$ cat src/rtl/unaligned_fetch_ctrl.sv
// rtl/unaligned_fetch_ctrl.sv - unaligned beat fetch with byte-lane merge ahead of the alignment network
// Optional error reporting is enabled by defining UNALIGNED_FETCH_ERR_EN.
module unaligned_fetch_ctrl #(
    parameter int DATA_WIDTH = 64,
    parameter int WORD_WIDTH = 8,
    parameter int ADDR_WIDTH = 32,
    parameter int LEN_WIDTH  = 8
) (
    input  logic                  clk,
    input  logic                  rst_n,
    input  logic                  req_valid,
    output logic                  req_ready,
    input  logic [ADDR_WIDTH-1:0] req_addr,
    input  logic [LEN_WIDTH-1:0]  req_len,
    output logic                  mem_rd_valid,
    input  logic                  mem_rd_ready,
    output logic [ADDR_WIDTH-4:0] mem_rd_addr,
    input  logic                  mem_rsp_valid,
    input  logic [DATA_WIDTH-1:0] mem_rsp_data,
`ifdef UNALIGNED_FETCH_ERR_EN
    input  logic                  mem_rsp_err,
    output logic                  out_err,
`endif
    output logic                  out_valid,
    input  logic                  out_ready,
    output logic [DATA_WIDTH-1:0] out_data,
    output logic [2:0]            out_align_start,
    output logic                  out_reverse,
    output logic                  out_last
);
    localparam int LANES = DATA_WIDTH / WORD_WIDTH;

    typedef enum logic [1:0] {IDLE, RD_ISSUE, RD_WAIT, OUT} state_t;

    state_t                state;
    logic [ADDR_WIDTH-4:0] wptr;
    logic [2:0]            off;
    logic [LEN_WIDTH-1:0]  rem;
    logic                  prime;
    logic [DATA_WIDTH-1:0] hold;
    logic [DATA_WIDTH-1:0] merged;

    assign mem_rd_addr = wptr;
    assign out_reverse = 1'b0;

    // Lanes at or above off still belong to the older word; the network rotates them to the front.
    always_comb begin
        merged = mem_rsp_data;
        for (int j = 0; j < LANES; j++) begin
            if (off != 3'd0 && 3'(j) >= off)
                merged[j*WORD_WIDTH +: WORD_WIDTH] = hold[j*WORD_WIDTH +: WORD_WIDTH];
        end
    end

    always_ff @(posedge clk or negedge rst_n) begin
        if (!rst_n) begin
            state           <= IDLE;
            req_ready       <= 1'b1;
            mem_rd_valid    <= 1'b0;
            wptr            <= '0;
            off             <= '0;
            rem             <= '0;
            prime           <= 1'b0;
            hold            <= '0;
            out_valid       <= 1'b0;
            out_data        <= '0;
            out_align_start <= '0;
            out_last        <= 1'b0;
`ifdef UNALIGNED_FETCH_ERR_EN
            out_err         <= 1'b0;
`endif
        end else begin
            case (state)
                IDLE: begin
                    if (req_valid) begin
                        wptr  <= req_addr[ADDR_WIDTH-1:3];
                        off   <= req_addr[2:0];
                        rem   <= req_len;
                        prime <= (req_addr[2:0] != 3'd0);
                        if (req_len != '0) begin
                            state        <= RD_ISSUE;
                            req_ready    <= 1'b0;
                            mem_rd_valid <= 1'b1;
                        end
                    end
                end
                RD_ISSUE: begin
                    if (mem_rd_ready) begin
                        wptr         <= wptr + 1'b1;
                        mem_rd_valid <= 1'b0;
                        state        <= RD_WAIT;
                    end
                end
                RD_WAIT: begin
                    if (mem_rsp_valid) begin
`ifdef UNALIGNED_FETCH_ERR_EN
                        if (mem_rsp_err) begin
                            out_data        <= '0;
                            out_err         <= 1'b1;
                            out_last        <= 1'b1;
                            out_align_start <= off;
                            out_valid       <= 1'b1;
                            state           <= OUT;
                        end else
`endif
                        if (prime) begin
                            hold         <= mem_rsp_data;
                            prime        <= 1'b0;
                            mem_rd_valid <= 1'b1;
                            state        <= RD_ISSUE;
                        end else begin
                            out_data        <= merged;
                            out_align_start <= off;
                            out_last        <= (rem == LEN_WIDTH'(1));
                            hold            <= mem_rsp_data;
                            out_valid       <= 1'b1;
                            state           <= OUT;
                        end
                    end
                end
                OUT: begin
                    if (out_ready) begin
                        rem       <= rem - 1'b1;
                        out_valid <= 1'b0;
`ifdef UNALIGNED_FETCH_ERR_EN
                        out_err   <= 1'b0;
`endif
                        if (out_last) begin
                            state     <= IDLE;
                            req_ready <= 1'b1;
                        end else begin
                            state        <= RD_ISSUE;
                            mem_rd_valid <= 1'b1;
                        end
                    end
                end
                default: state <= IDLE;
            endcase
        end
    end
endmodule
$ cat config.mk
export PLATFORM = asap7
export DESIGN_NAME = unaligned_fetch_ctrl
export DESIGN_NICKNAME = d
export VERILOG_FILES = /design/src/rtl/unaligned_fetch_ctrl.sv
export SDC_FILE = /design/constraint.sdc
export NUM_CORES = 1
export LEC_CHECK = 0
export BUFFER_PORTS_ARGS = -buffer_cell BUFx2_ASAP7_75t_R
export CELL_PAD_IN_SITES_DETAIL_PLACEMENT = 0
export CELL_PAD_IN_SITES_GLOBAL_PLACEMENT = 1
export CORE_MARGIN = 1
export CORE_UTILIZATION = 46
export CORNER = BC
export CTS_BUF_LIST = BUFx8_ASAP7_75t_R
export CTS_CLUSTER_SIZE = 40
export DETAILED_ROUTE_END_ITERATION = 16
export GPL_ROUTABILITY_DRIVEN = 0
export GPL_TIMING_DRIVEN = 0
export PLACE_DENSITY_LB_ADDON = 0.1
export SKIP_LAST_GASP = 1
export SYNTH_ARGS = -nofsm -noshare
export SYNTH_HDL_FRONTEND = slang
export SYNTH_SLANG_ARGS = --single-unit
$ cat constraint.sdc
# times in ps, capacitances in fF
create_clock -name clk -period 224 [get_ports clk]
set_input_delay 22.4 -clock clk [delete_from_list [all_inputs] [get_ports clk]]
set_output_delay 22.4 -clock clk [all_outputs]
set_load 0.5 [all_outputs]
* Yosys cells after proc, flatten, opt, wreduce, memory -nomap -nowiden
Cells that the tools add are included. W data, S select, Z words.
Operators by class: equality and inequality tests 13, multiplexer cells 42, add/subtract/negate cells 2, $lt $le $gt $ge 7, bitwise gates (word level) 1, reduce and logical (&&, ||, !) cells 25
Operators by type and width (count):
- $mux W8 | 10
- $mux W29 | 2
- $pmux W29 S2 | 1
- $add A29 B1 Y29 const B | 1
- $ne A2 B2 Y1 const B | 9
- $mux W1 | 17
- $pmux W8 S2 | 1
- $mux W2 | 6
- $reduce_and A3 Y1 | 4
- $reduce_and A5 Y1 | 2
- $ge A3 B3 Y1 const A | 3
- $eq A8 B1 Y1 const B | 1
- $pmux W2 S4 | 1
- $reduce_bool A2 Y1 | 4
- $reduce_bool A8 Y1 | 1
- $sub A8 B1 Y8 const B | 1
- $logic_and A1 B1 Y1 | 7
- $reduce_and A7 Y1 | 1
- $ge A1 B3 Y1 const A | 2
- $ge A2 B3 Y1 const A | 2
- $pmux W1 S2 | 3
- $reduce_bool A3 Y1 | 2
- $eq A2 B2 Y1 const B | 2
- $pmux W1 S4 | 1
- other kinds (5) | 6
Storage, ports and cells: output and inout port bits 101, bits of input ports 110, register bits 178, logic and storage cells 102

* Logic depth before layout (Yosys ltp)
Gate-level depths: netlist of run 1.
word-level depth 4, depth in mapped cells 9, gate-level depth less buffers 5

* Worst setup path before layout of run 1
No wires, ideal clock.
path type flip-flop to flip-flop, start point register wptr[8], in the netlist mem_rd_addr[8], end point register wptr[23], in the netlist mem_rd_addr[23], stages on the path, launching flop included 7, period minus slack after synthesis 209.1 ps, setup slack 14.9 ps, library setup time 14.6 ps, arrival 194.4 ps, data required time 209.4 ps, path buffers 1, cells stage by stage DFFASRHQNx1 > BUFx6f > OR5x1 > OR4x2 > OR5x1 > AOI21x1 > OA22x2
On the way: cells in the longest elaborated chain, start to end 3
Ends and longest elaborated chain:
- start: declaration | RTL line 36 | logic [ADDR_WIDTH-4:0] wptr;
- start signal: assignment | RTL line 76 | wptr <= req_addr[ADDR_WIDTH-1:3];
- start signal: assignment | RTL line 89 | wptr <= wptr + 1'b1;
- $add A29 B1 Y29 | RTL line 89
- $mux W29 | RTL line 88 | if (mem_rd_ready) begin
- $pmux W29 S2 | RTL line 73 | case (state)
Every way passes these cells. The select of a mux whose other input is x is not followed. A chain may end at the register's enable or synchronous reset.

* Final worst setup path of run 1
start point register wptr[1], in the netlist mem_rd_addr[1], end point register wptr[25], in the netlist mem_rd_addr[25]
The elaborated chain is that of the path after synthesis.

==> flow_metrics.env, run 1 <==
export IMPL_setup_violations=0
export IMPL_synth_seq_cells=170
export IMPL_rows=62
export IMPL_critical_path_arrival_ps=255
export IMPL_fin_crit_sh_pct=97.35
export IMPL_path_class="reg2reg"
export IMPL_viasPerCell=6.639
export IMPL_cts_root_buf="BUFx8"
export IMPL_die_height_um=18.85
export IMPL_ir_drop_mv=10.50
export IMPL_critPathCaptureType="flop"
export IMPL_yosysWarnings=1
export IMPL_port_buffers=208
export IMPL_netlist_area_um2=130.7
export IMPL_synth_flop_cell="DFFASRHQNx1"
export IMPL_max_freq_mhz=4586
export IMPL_placedCellCount=1403
export IMPL_async_flop_share_pct=100.0
export IMPL_clk_path_buf_depth=2
export IMPL_nFillCells=1617
export IMPL_wl_per_cell_um=1.975
export IMPL_yosysUniqueCellTypes=40
export IMPL_core_um2=281.1
export IMPL_fin_crit_ps=218.1
export IMPL_leakage_nw=88.63
export IMPL_clkSlewWorstSetupHoldPaths_ps=18
export IMPL_synth_xor_area_share_pct=0.2455
export IMPL_netlist_top_cells_area="DFFASRHQNx1 49%, AO21x1 7.3%, OA211x2 5.6%"
export IMPL_grt_start_max_net_pins=72
export IMPL_hold_viol=0
export IMPL_place_area_um2=157.5
export IMPL_nets=1585
export IMPL_synth_comb_area_leader="compound AO/OA/AOI/OAI gates"
export IMPL_drive_gt1_share_pct=41.33
export IMPL_yosysTopAreaCell="DFFASRHQNx1"
export IMPL_power_density_mw_per_mm2=36250
export IMPL_finClkSkew_ps=4.460
export IMPL_ios=211
export IMPL_wirelength_um=3183
export IMPL_antennaDiodeCount=0
export IMPL_post_dp_hpwl_um=2307
export IMPL_post_route_drc_count=0
export IMPL_required_ps=261
export IMPL_dieArea_um2=355.4
export IMPL_hold_path_class="in2reg"
export IMPL_post_route_cell_area_um2=175.6
export IMPL_crit_path_max_fanout=8
export IMPL_total_power_mw=6.364
export IMPL_start_util_pct=46.47
export IMPL_slew_viol_final=0
export IMPL_detail_route_antenna_nets=0
export IMPL_multi_input_area_um2=55.96
export IMPL_synth_compound_area_share_pct=26.19
export IMPL_maxCapViolCount=0
export IMPL_yosysSeqAreaShare_pct=49.32
export IMPL_synth_simple_area_share_pct=16.35
export IMPL_numClockSinks=170
export IMPL_crit_path_start_kind="flop"
export IMPL_grt_ovfl_total=0
export IMPL_grt_pass1_wl_um=5102
export IMPL_slew_headroom_pct=54.30
export IMPL_cts_tree="built"
export IMPL_cts_made_buffers=17
export IMPL_die_width_um=18.85
export IMPL_synth_fa_ha_area_share_pct=0
export IMPL_syn_inst=900
export IMPL_groute_usage_overall_pct=11.00
export IMPL_vias=10700
export IMPL_worstMarginPinSlew_ps=146.2
export IMPL_syn_to_final_growth_pct=34.39
export IMPL_register_area_um2=64.44
export IMPL_drt_initial_drc_count=246
export IMPL_h_tree_depth=4
export IMPL_drt_pass1_iter_count=4
export IMPL_status="complete, no violations"
export IMPL_clk_latency_ps=50
export IMPL_fin_cells=1612
export IMPL_grt_pass1_vias=10010
export IMPL_avgSynthCellArea_um2=0.1452
export IMPL_synth_top_cell_area_share_pct=49.32
[worst paths after layout]
check | start | to | slack (ps) | cells after the start
max | mem_rd_addr[1]$_DFFE_PN0P_ | mem_rd_addr[25]$_DFFE_PN0P_ | 6 | 5
min | req_len[7] | rem[7]$_DFFE_PN0P_ | 0.8 | 3
max reg2reg | mem_rd_addr[1]$_DFFE_PN0P_ | mem_rd_addr[25]$_DFFE_PN0P_ | 6 | 5
min reg2reg | req_ready$_DFFE_PN1P_ | req_ready$_DFFE_PN1P_ | 39 | 1
max in group asynchronous | rst_n | req_ready$_DFFE_PN1P_ | 119 | 4
min in group asynchronous | rst_n | out_data[31]$_DFFE_PN0P_ | 4 | 3
[flip-flops by register name, summed over array words and instances, names as in the netlist]
register and flops:
prime 1, req_ready 1, out_data 64, off 3, out_align_start 3, hold 56
state 2, out_valid 1, rem 8, mem_rd_addr 29, mem_rd_valid 1, out_last 1
[per-layer routing]
metal | global-route usage (%) | vias up | wire (um)
M1 | - | 4049 | -
M2 | 25.51 | 5849 | 1182
M3 | 21.96 | 675 | 1554
M4 | 3.226 | 129 | 319
M5 | 3.317 | 0 | 128
M6 | 0 | 0 | 0
M7 | 0 | - | 0
[final cells by class]
class	instances	area share, %
inverters	114	2.856
tie cells	171	4.260
clock buffers	19	1.893
multi-input cells	550	31.87
flip-flops and latches	170	36.70
plain buffers	63	3.006
clock inverters	13	0.8719
well taps	124	2.059
repair buffers	388	16.48
[synthesized netlist by cell type, types with 12 or more instances]
library cell  count
OAI21x1          23
OR3x1            28
BUFx2            48
AND3x1           14
OA211x2          63
AO21x1          109
OR4x1            15
OR2x2            12
AOI21x1          61
INVx1           113
OA21x2           26
AOI22x1          14
AND2x2           14
NOR2x1           61
DFFASRHQNx1     170
NAND2x1          66
[kinds of logic after synthesis]
logic type,Yosys count
and+or+nand+nor,233
AOI/OAI and AO/OA,315
other,2
buffers and inverters,178
DFF,170
xor gates and xnor gates,2
[worst max-delay path: stages (launching register included)]
cell	delay, ps
DFFASRHQNx1	51
OR4x2	43
OR4x2	42
OR4x1	31
OA211x2	25
AOI211x1	11
[placed cells by master (no fill, tap or decap), types with 15 or more instances in the layout]
| cell type | Yosys | final |
|---|---|---|
| NOR2x1 | 61 | 60 |
| OAI21x1 | 23 | 23 |
| INVx1 | 113 | 113 |
| OR3x1 | 28 | 28 |
| BUFx3 | 8 | 18 |
| DFFASRHQNx1 | 170 | 170 |
| NAND2x1 | 66 | 66 |
| AO21x1 | 109 | 109 |
| BUFx2 | 48 | 420 |
| TIEHIx1 | 1 | 170 |
| AOI21x1 | 61 | 61 |
| OA211x2 | 63 | 63 |
| OR4x1 | 15 | 15 |
| BUFx8 | 0 | 19 |
| OA21x2 | 26 | 26 |
[through the flow]
step	hold slack [ps]	utilization (%)	setup WS (ps)	setup TNS (ps)
6_report	0.8409	62.46	5.938	0
2_1_floorplan	-3.392	-	14.94	0
3_3_place_gp	37.15	55.78	-101.2	-2169
4_1_cts	0.1946	62.24	0.1800	0
5_1_grt	0.05194	62.46	-0.4799	-0.8283
3_5_place_dp	37.37	56.02	-3.202	-34.67
[what timing repair did]
action                                 4_1_cts  5_1_grt
setup buffers                                1        4
endpoints found under the hold margin      135        2
setup endpoints to repair                   23       70
resized for setup                            3        7
hold buffers                               171        2
pin swaps                                    0        3
[power by group]
group | switching [mW] | internal [mW] | total [mW]
registers | 0.449 | 1.97 | 2.41
logic | 1.57 | 1.51 | 3.08
clock network | 0.450 | 0.417 | 0.867
total | 2.47 | 3.90 | 6.36
Power figures use the tool's default switching activity.
==> inputs of run 2 (changes only) <==
Settings changed: RECOVER_POWER set to 25.
==> run 2 against run 1 <==
Against the previous run:
- first-iteration DRC count did not move
- total power barely moved
- sequential cell count did not move
- via count barely moved
- sequential power barely moved
- cell area fell by 0.30%
- die area did not move
- utilization fell by 0.19 points
- sequential share of layout area rose by 0.11 points
- wire length did not move
- critical endpoint unchanged
==> flow_metrics.env, run 2 (same netlist as run 1, synthesis figures left out) <==
export IMPL_worstMarginPinSlew_ps=272.5
export IMPL_slew_headroom_pct=14.83
export IMPL_finClkSkew_ps=4.460
export IMPL_crit_path_max_fanout=8
export IMPL_cell_internal_pwr_mw=3.896
export IMPL_start_util_pct=46.47
export IMPL_detail_route_antenna_nets=0
export IMPL_maxCapViolCount=0
export IMPL_numClockSinks=170
export IMPL_p_sw_share_pct=38.78
export IMPL_cts_root_buf="BUFx8"
export IMPL_drive_gt1_share_pct=41.33
export IMPL_crit_chain="OR4x2 > OR4x2 > OR4x1 > OA211x2 > AOI211x1"
export IMPL_setup_violations=0
export IMPL_critPathCaptureType="flop"
export IMPL_path_class="reg2reg"
export IMPL_post_place_ws_ps=-3.202
export IMPL_hold_path_class="in2reg"
export IMPL_grt_pass1_vias=10010
export IMPL_grt_pass1_wl_um=5102
export IMPL_rows=62
export IMPL_worst_r2r_path_depth=5
export IMPL_hold_viol=0
export IMPL_layout_commonest_cell="BUFx2"
export IMPL_status="complete, no violations"
export IMPL_vias=10700
export IMPL_power_frac_seq_pct=38.0
export IMPL_grt_ovfl_total=0
export IMPL_post_dp_hpwl_um=2307
export IMPL_drt_initial_drc_count=246
export IMPL_regMostFlops="out_data"
export IMPL_clk_latency_ps=50
export IMPL_nets=1585
export IMPL_rrSetupSlack_ps=6
export IMPL_required_ps=261
export IMPL_h_tree_depth=4
export IMPL_clk_path_buf_depth=2
export IMPL_cts_made_buffers=17
export IMPL_ios=211
export IMPL_die_height_um=18.85
export IMPL_final_cell_mix="423 x BUFx2, 170 x DFFASRHQNx1, 170 x TIEHIx1, 113 x INVx1, 109 x AO21x1"
export IMPL_post_route_cell_area_um2=175.1
export IMPL_die_width_um=18.85
export IMPL_leakage_nw=88.04
export IMPL_r2r_start="mem_rd_addr[1]$_DFFE_PN0P_"
export IMPL_cts_tree="built"
export IMPL_largest_reg_flops=64
export IMPL_combPwrFrac_pct=48.4
export IMPL_post_route_drc_count=0
export IMPL_total_power_mw=6.363
export IMPL_core_um2=281.1
export IMPL_fin_ws_ps=5.938
export IMPL_viasPerCell=6.638
export IMPL_endpoint="mem_rd_addr[25]$_DFFE_PN0P_"
export IMPL_wl_per_cell_um=1.975
export IMPL_slowest_stage="DFFASRHQNx1"
export IMPL_drt_pass1_iter_count=4
export IMPL_ir_drop_mv=10.49
export IMPL_setup_tns_ps=0
export IMPL_dieArea_um2=355.4
export IMPL_critical_path_arrival_ps=255
export IMPL_top_usage_layer="M2"
export IMPL_grtUsagem4_pct=3.226
export IMPL_switchingPower_mw=2.467
export IMPL_slew_viol_final=0
export IMPL_slowest_delay_ps=51
export IMPL_crit_top_cell="OR4x2"
export IMPL_grt_start_max_net_pins=72
export IMPL_hold_slack_ps=0.8409
export IMPL_crit_path_start_kind="flop"
export IMPL_groute_usage_overall_pct=11.00
export IMPL_power_density_mw_per_mm2=36350
export IMPL_clkSlewWorstSetupHoldPaths_ps=18
export IMPL_power_share_clock_pct=13.6
export IMPL_rr_endpoint="mem_rd_addr[25]$_DFFE_PN0P_"
export IMPL_antennaDiodeCount=0
export IMPL_syn_to_final_growth_pct=33.99
export IMPL_wirelength_um=3183
export IMPL_fin_crit_ps=218.1
export IMPL_port_buffers=208
export IMPL_grt_use_m3_pct=21.96
export IMPL_cp_startpoint="mem_rd_addr[1]$_DFFE_PN0P_"
export IMPL_place_area_um2=157.5
export IMPL_fin_crit_sh_pct=97.35
export IMPL_grt_util_m2_pct=25.51
export IMPL_max_freq_mhz=4586
[run 2: cell count changes in the layout (fill, tap and decap cells not counted)]
cell / before / now
BUFx4: 1 / 0
BUFx16f: 2 / 0
BUFx2: 420 / 423
[run 2: what timing repair did]
item,in CTS,in global routing
endpoints found under the hold margin,135,2
pin swaps,0,3
gates cloned,0,0
setup buffers,1,4
setup endpoints to repair,23,70
gates resized for setup,3,7
hold buffers,171,2
[run 2: layer usage]
metal / vias to the layer above / wire length, um
M3: 675 / 1554
M2: 5847 / 1181
M5: 0 / 127
M6: 0 / 0
M1: 4049 / -
M4: 129 / 319
M7: - / 0
[run 2: worst min path at each step]
stage,startpoint,end,slack (ps),depth (start not counted)
floorplan,rst_n,req_ready$_DFFE_PN1P_,-3,0
detailed placement,mem_rsp_data[0],out_data[0]$_DFFE_PN0P_,37,2
CTS,req_addr[22],mem_rd_addr[19]$_DFFE_PN0P_,0.2,4
finish,req_len[7],rem[7]$_DFFE_PN0P_,0.8,3
global placement,mem_rsp_data[4],out_data[4]$_DFFE_PN0P_,37,2
global route,req_len[7],rem[7]$_DFFE_PN0P_,0.05,3
[run 2: stage by stage]
step / util (%) / cells
after global routing: 62.27 / 1612
after floorplan: - / 1069
after detailed placement: 56.02 / 1403
final: 62.27 / 1612
after global placement: 55.78 / 1401
after CTS: 62.24 / 1607
[run 2: layout make-up]
type / instances / area, um2
fillers: 1618 / 106.1
flip-flops and latches: 170 / 64.44
multi-input cells: 550 / 55.96
repair buffers: 388 / 28.42
tie cells: 171 / 7.480
plain buffers: 63 / 5.278
inverters: 114 / 5.016
well taps: 124 / 3.616
clock buffers: 19 / 3.324
clock inverters: 13 / 1.531
[run 2: power groups by stage]
stage                     logic (mW)  registers (mW)  clock network, mW
final                           3.08            2.42              0.867
after global placement          2.96            2.46                  0
after CTS                       3.07            2.42              0.878
after floorplan                 2.29            2.39                  0
after global routing            3.24            2.45              0.911
after detailed placement        2.98            2.45                  0
[run 2: worst max-delay path, delay by kind of cell (launching register included)]
family | cells | cell delay, ps
AOI/OAI and AO/OA | 2 | 35
and+or+nand+nor | 3 | 116
DFF | 1 | 51
==> inputs of run 3 (changes only) <==
Settings changed: ABC_AREA set to 1.
==> run 3 against run 2 <==
Against the previous run:
- non-clock buffer count fell by 6
- global-route usage barely moved
- largest power group unchanged
- hold slack improved by 1.6 ps
- synthesized cell count rose by 9.6%
- register-to-register slack barely moved
- clock-buffer cell count fell by 2
- first-iteration DRC count fell by 33%
- cell area rose by 3.8%
- clock skew rose by 0.33 ps
- utilization fell by 0.24 points
- critical endpoint is now hold[19]$_DFFE_PN0P_
==> flow_metrics.env, run 3 <==
export IMPL_wl_m4_um=309
export IMPL_drive_gt1_share_pct=38.81
export IMPL_netlist_area_um2=137.0
export IMPL_slew_viol_final=0
export IMPL_setup_tns_ps=0
export IMPL_cts_root_buf="BUFx8"
export IMPL_post_route_drc_count=0
export IMPL_largest_reg_flops=64
export IMPL_status="complete, no violations"
export IMPL_async_flop_share_pct=100.0
export IMPL_vias=10970
export IMPL_nets=1681
export IMPL_rsz0062_at_grt="false"
export IMPL_avgSynthCellArea_um2=0.1389
export IMPL_yosysSeqAreaShare_pct=47.06
export IMPL_synth_common_cells="170 x DFFASRHQNx1, 144 x INVx1, 134 x NAND2x1"
export IMPL_grt_start_max_net_pins=71
export IMPL_hold_slack_ps=2.453
export IMPL_synth_top_cell_area_share_pct=47.06
export IMPL_synth_flop_cell="DFFASRHQNx1"
export IMPL_setup_violations=0
export IMPL_wirelength_um=3294
export IMPL_grt_pass1_vias=10490
export IMPL_post_place_ws_ps=-6.607
export IMPL_start_util_pct=46.74
export IMPL_core_um2=293.0
export IMPL_final_cell_mix="416 x BUFx2, 170 x DFFASRHQNx1, 170 x TIEHIx1, 145 x INVx1, 133 x NAND2x1"
export IMPL_fin_crit_sh_pct=98.61
export IMPL_port_buffers=209
export IMPL_m3WireLength_um=1543
export IMPL_yosysTopAreaCell="DFFASRHQNx1"
export IMPL_numClockSinks=170
export IMPL_regMostFlops="out_data"
export IMPL_finClkSkew_ps=4.786
export IMPL_post_route_cell_area_um2=181.8
export IMPL_required_ps=290
export IMPL_ios=211
export IMPL_groute_usage_overall_pct=10.95
export IMPL_max_freq_mhz=4527
export IMPL_path_class="in2async"
export IMPL_crit_path_max_fanout=70
export IMPL_drt_initial_drc_count=164
export IMPL_final_util_pct=62.03
export IMPL_rows=63
export IMPL_clk_path_buf_depth=2
export IMPL_grt_ovfl_total=0
export IMPL_layout_commonest_cell="BUFx2"
export IMPL_crit_path_start_kind="input port"
export IMPL_dieArea_um2=370.7
export IMPL_drt_m2_wl_um=1336
export IMPL_yosysUniqueCellTypes=32
export IMPL_hold_path_class="in2reg"
export IMPL_grt_pass1_wl_um=5202
export IMPL_total_power_mw=6.529
export IMPL_leakage_nw=87.91
export IMPL_hold_viol=0
export IMPL_die_height_um=19.25
export IMPL_drt_pass1_iter_count=4
export IMPL_worstMarginPinSlew_ps=231.9
export IMPL_maxCapViolCount=0
export IMPL_clkSlewWorstSetupHoldPaths_ps=14
export IMPL_syn_inst=986
export IMPL_cts_tree="built"
export IMPL_fin_crit_ps=220.9
export IMPL_antennaDiodeCount=0
export IMPL_cts_made_buffers=17
export IMPL_syn_to_final_growth_pct=32.72
export IMPL_fin_cells=1708
export IMPL_placedCellCount=1492
export IMPL_critPathCaptureType="async pin"
export IMPL_nFillCells=1681
export IMPL_power_density_mw_per_mm2=35920
export IMPL_h_tree_depth=4
export IMPL_critical_path_arrival_ps=287
export IMPL_viasPerCell=6.425
export IMPL_fin_ws_ps=3.114
export IMPL_netlist_top_cells_area="DFFASRHQNx1 47%, NAND2x1 8.6%, OA21x2 7.5%"
export IMPL_clk_latency_ps=50
export IMPL_detail_route_antenna_nets=0
export IMPL_yosysMostFrequentCell="DFFASRHQNx1"
export IMPL_place_area_um2=163.9
export IMPL_ir_drop_mv=12.15
export IMPL_wl_per_cell_um=1.929
export IMPL_slew_headroom_pct=27.53
export IMPL_yosysWarnings=1
export IMPL_die_width_um=19.25
export IMPL_synth_seq_cells=170
export IMPL_post_dp_hpwl_um=2386
[run 3: cell types whose count changed in the layout (fill, tap and decap cells not counted), sizes merged, moves of 12 or more]
cell / previous run / this run
OA21: 26 / 101
OR4: 20 / 2
AO22: 2 / 14
NOR2: 61 / 102
OA211: 63 / 0
OR3: 30 / 1
NAND2: 67 / 137
INV: 125 / 161
AO21: 109 / 92
AOI21: 61 / 22
OAI21: 23 / 76
[run 3: worst paths after layout]
kind | start | end | slack (ps) | depth (start not counted)
max in group clk | state[0]$_DFFE_PN0P_ | mem_rd_addr[20]$_DFFE_PN0P_ | 7 | 7
max | rst_n | hold[19]$_DFFE_PN0P_ | 3 | 5
max reg2reg | state[0]$_DFFE_PN0P_ | mem_rd_addr[20]$_DFFE_PN0P_ | 7 | 7
min reg2reg | out_data[15]$_DFFE_PN0P_ | out_data[15]$_DFFE_PN0P_ | 39 | 1
min in group asynchronous | rst_n | out_data[0]$_DFFE_PN0P_ | 14 | 3
min | req_len[4] | rem[4]$_DFFE_PN0P_ | 2 | 4
[run 3: critical path, cell delays in order]
cell,delay [ps]
BUFx2,10
BUFx2,12
BUFx2,45
BUFx2,86
BUFx16f,40
[run 3: layout make-up]
class                      instances  area [um2]  area share [%]
timing repair buffer             397       29.28           16.11
inverter                         149       6.619           3.642
multi-input combinational        617       61.99           34.11
buffer                            48       3.937           2.166
sequential                       170       64.44           35.46
tie                              171       7.480           4.115
tap                              126       3.674           2.022
clock inverter                    13       1.356          0.7460
clock buffer                      17       2.974           1.636
[run 3: routing by layer]
metal,up-vias,share of wire (%),GRT usage [%]
M7,-,0,0
M6,0,0,0
M5,0,3.2,2.679
M4,124,9.4,3.321
M3,623,47,21.23
M2,6056,41,26.72
M1,4171,-,-
[run 3: cells by family (layout without fill, tap and decap cells)]
kind of cell,after synthesis,after routing,synth area share (%)
XOR/XNOR,2,2,0.2342
AND/OR/NAND/NOR,281,281,18.71
other,2,171,0.06388
flip-flops,170,170,47.06
buffers and inverters,197,624,7.655
AO/OA/AOI/OAI,334,334,26.29
[run 3: power by group]
part | total (mW) | internal (mW) | leakage (nW) | switching (mW)
clock | 0.835 | 0.379 | 3.45 | 0.456
combinational | 3.26 | 1.53 | 64.2 | 1.74
sequential | 2.43 | 1.99 | 20.3 | 0.438
total | 6.53 | 3.90 | 87.9 | 2.63
[run 3: what timing repair did]
item                                   4_1_cts  5_1_grt
setup buffers                                1        5
resized for setup                            0        5
setup endpoints to repair                   73       58
hold buffers                               174        6
endpoints found under the hold margin      190        6
pin swaps                                    0        0
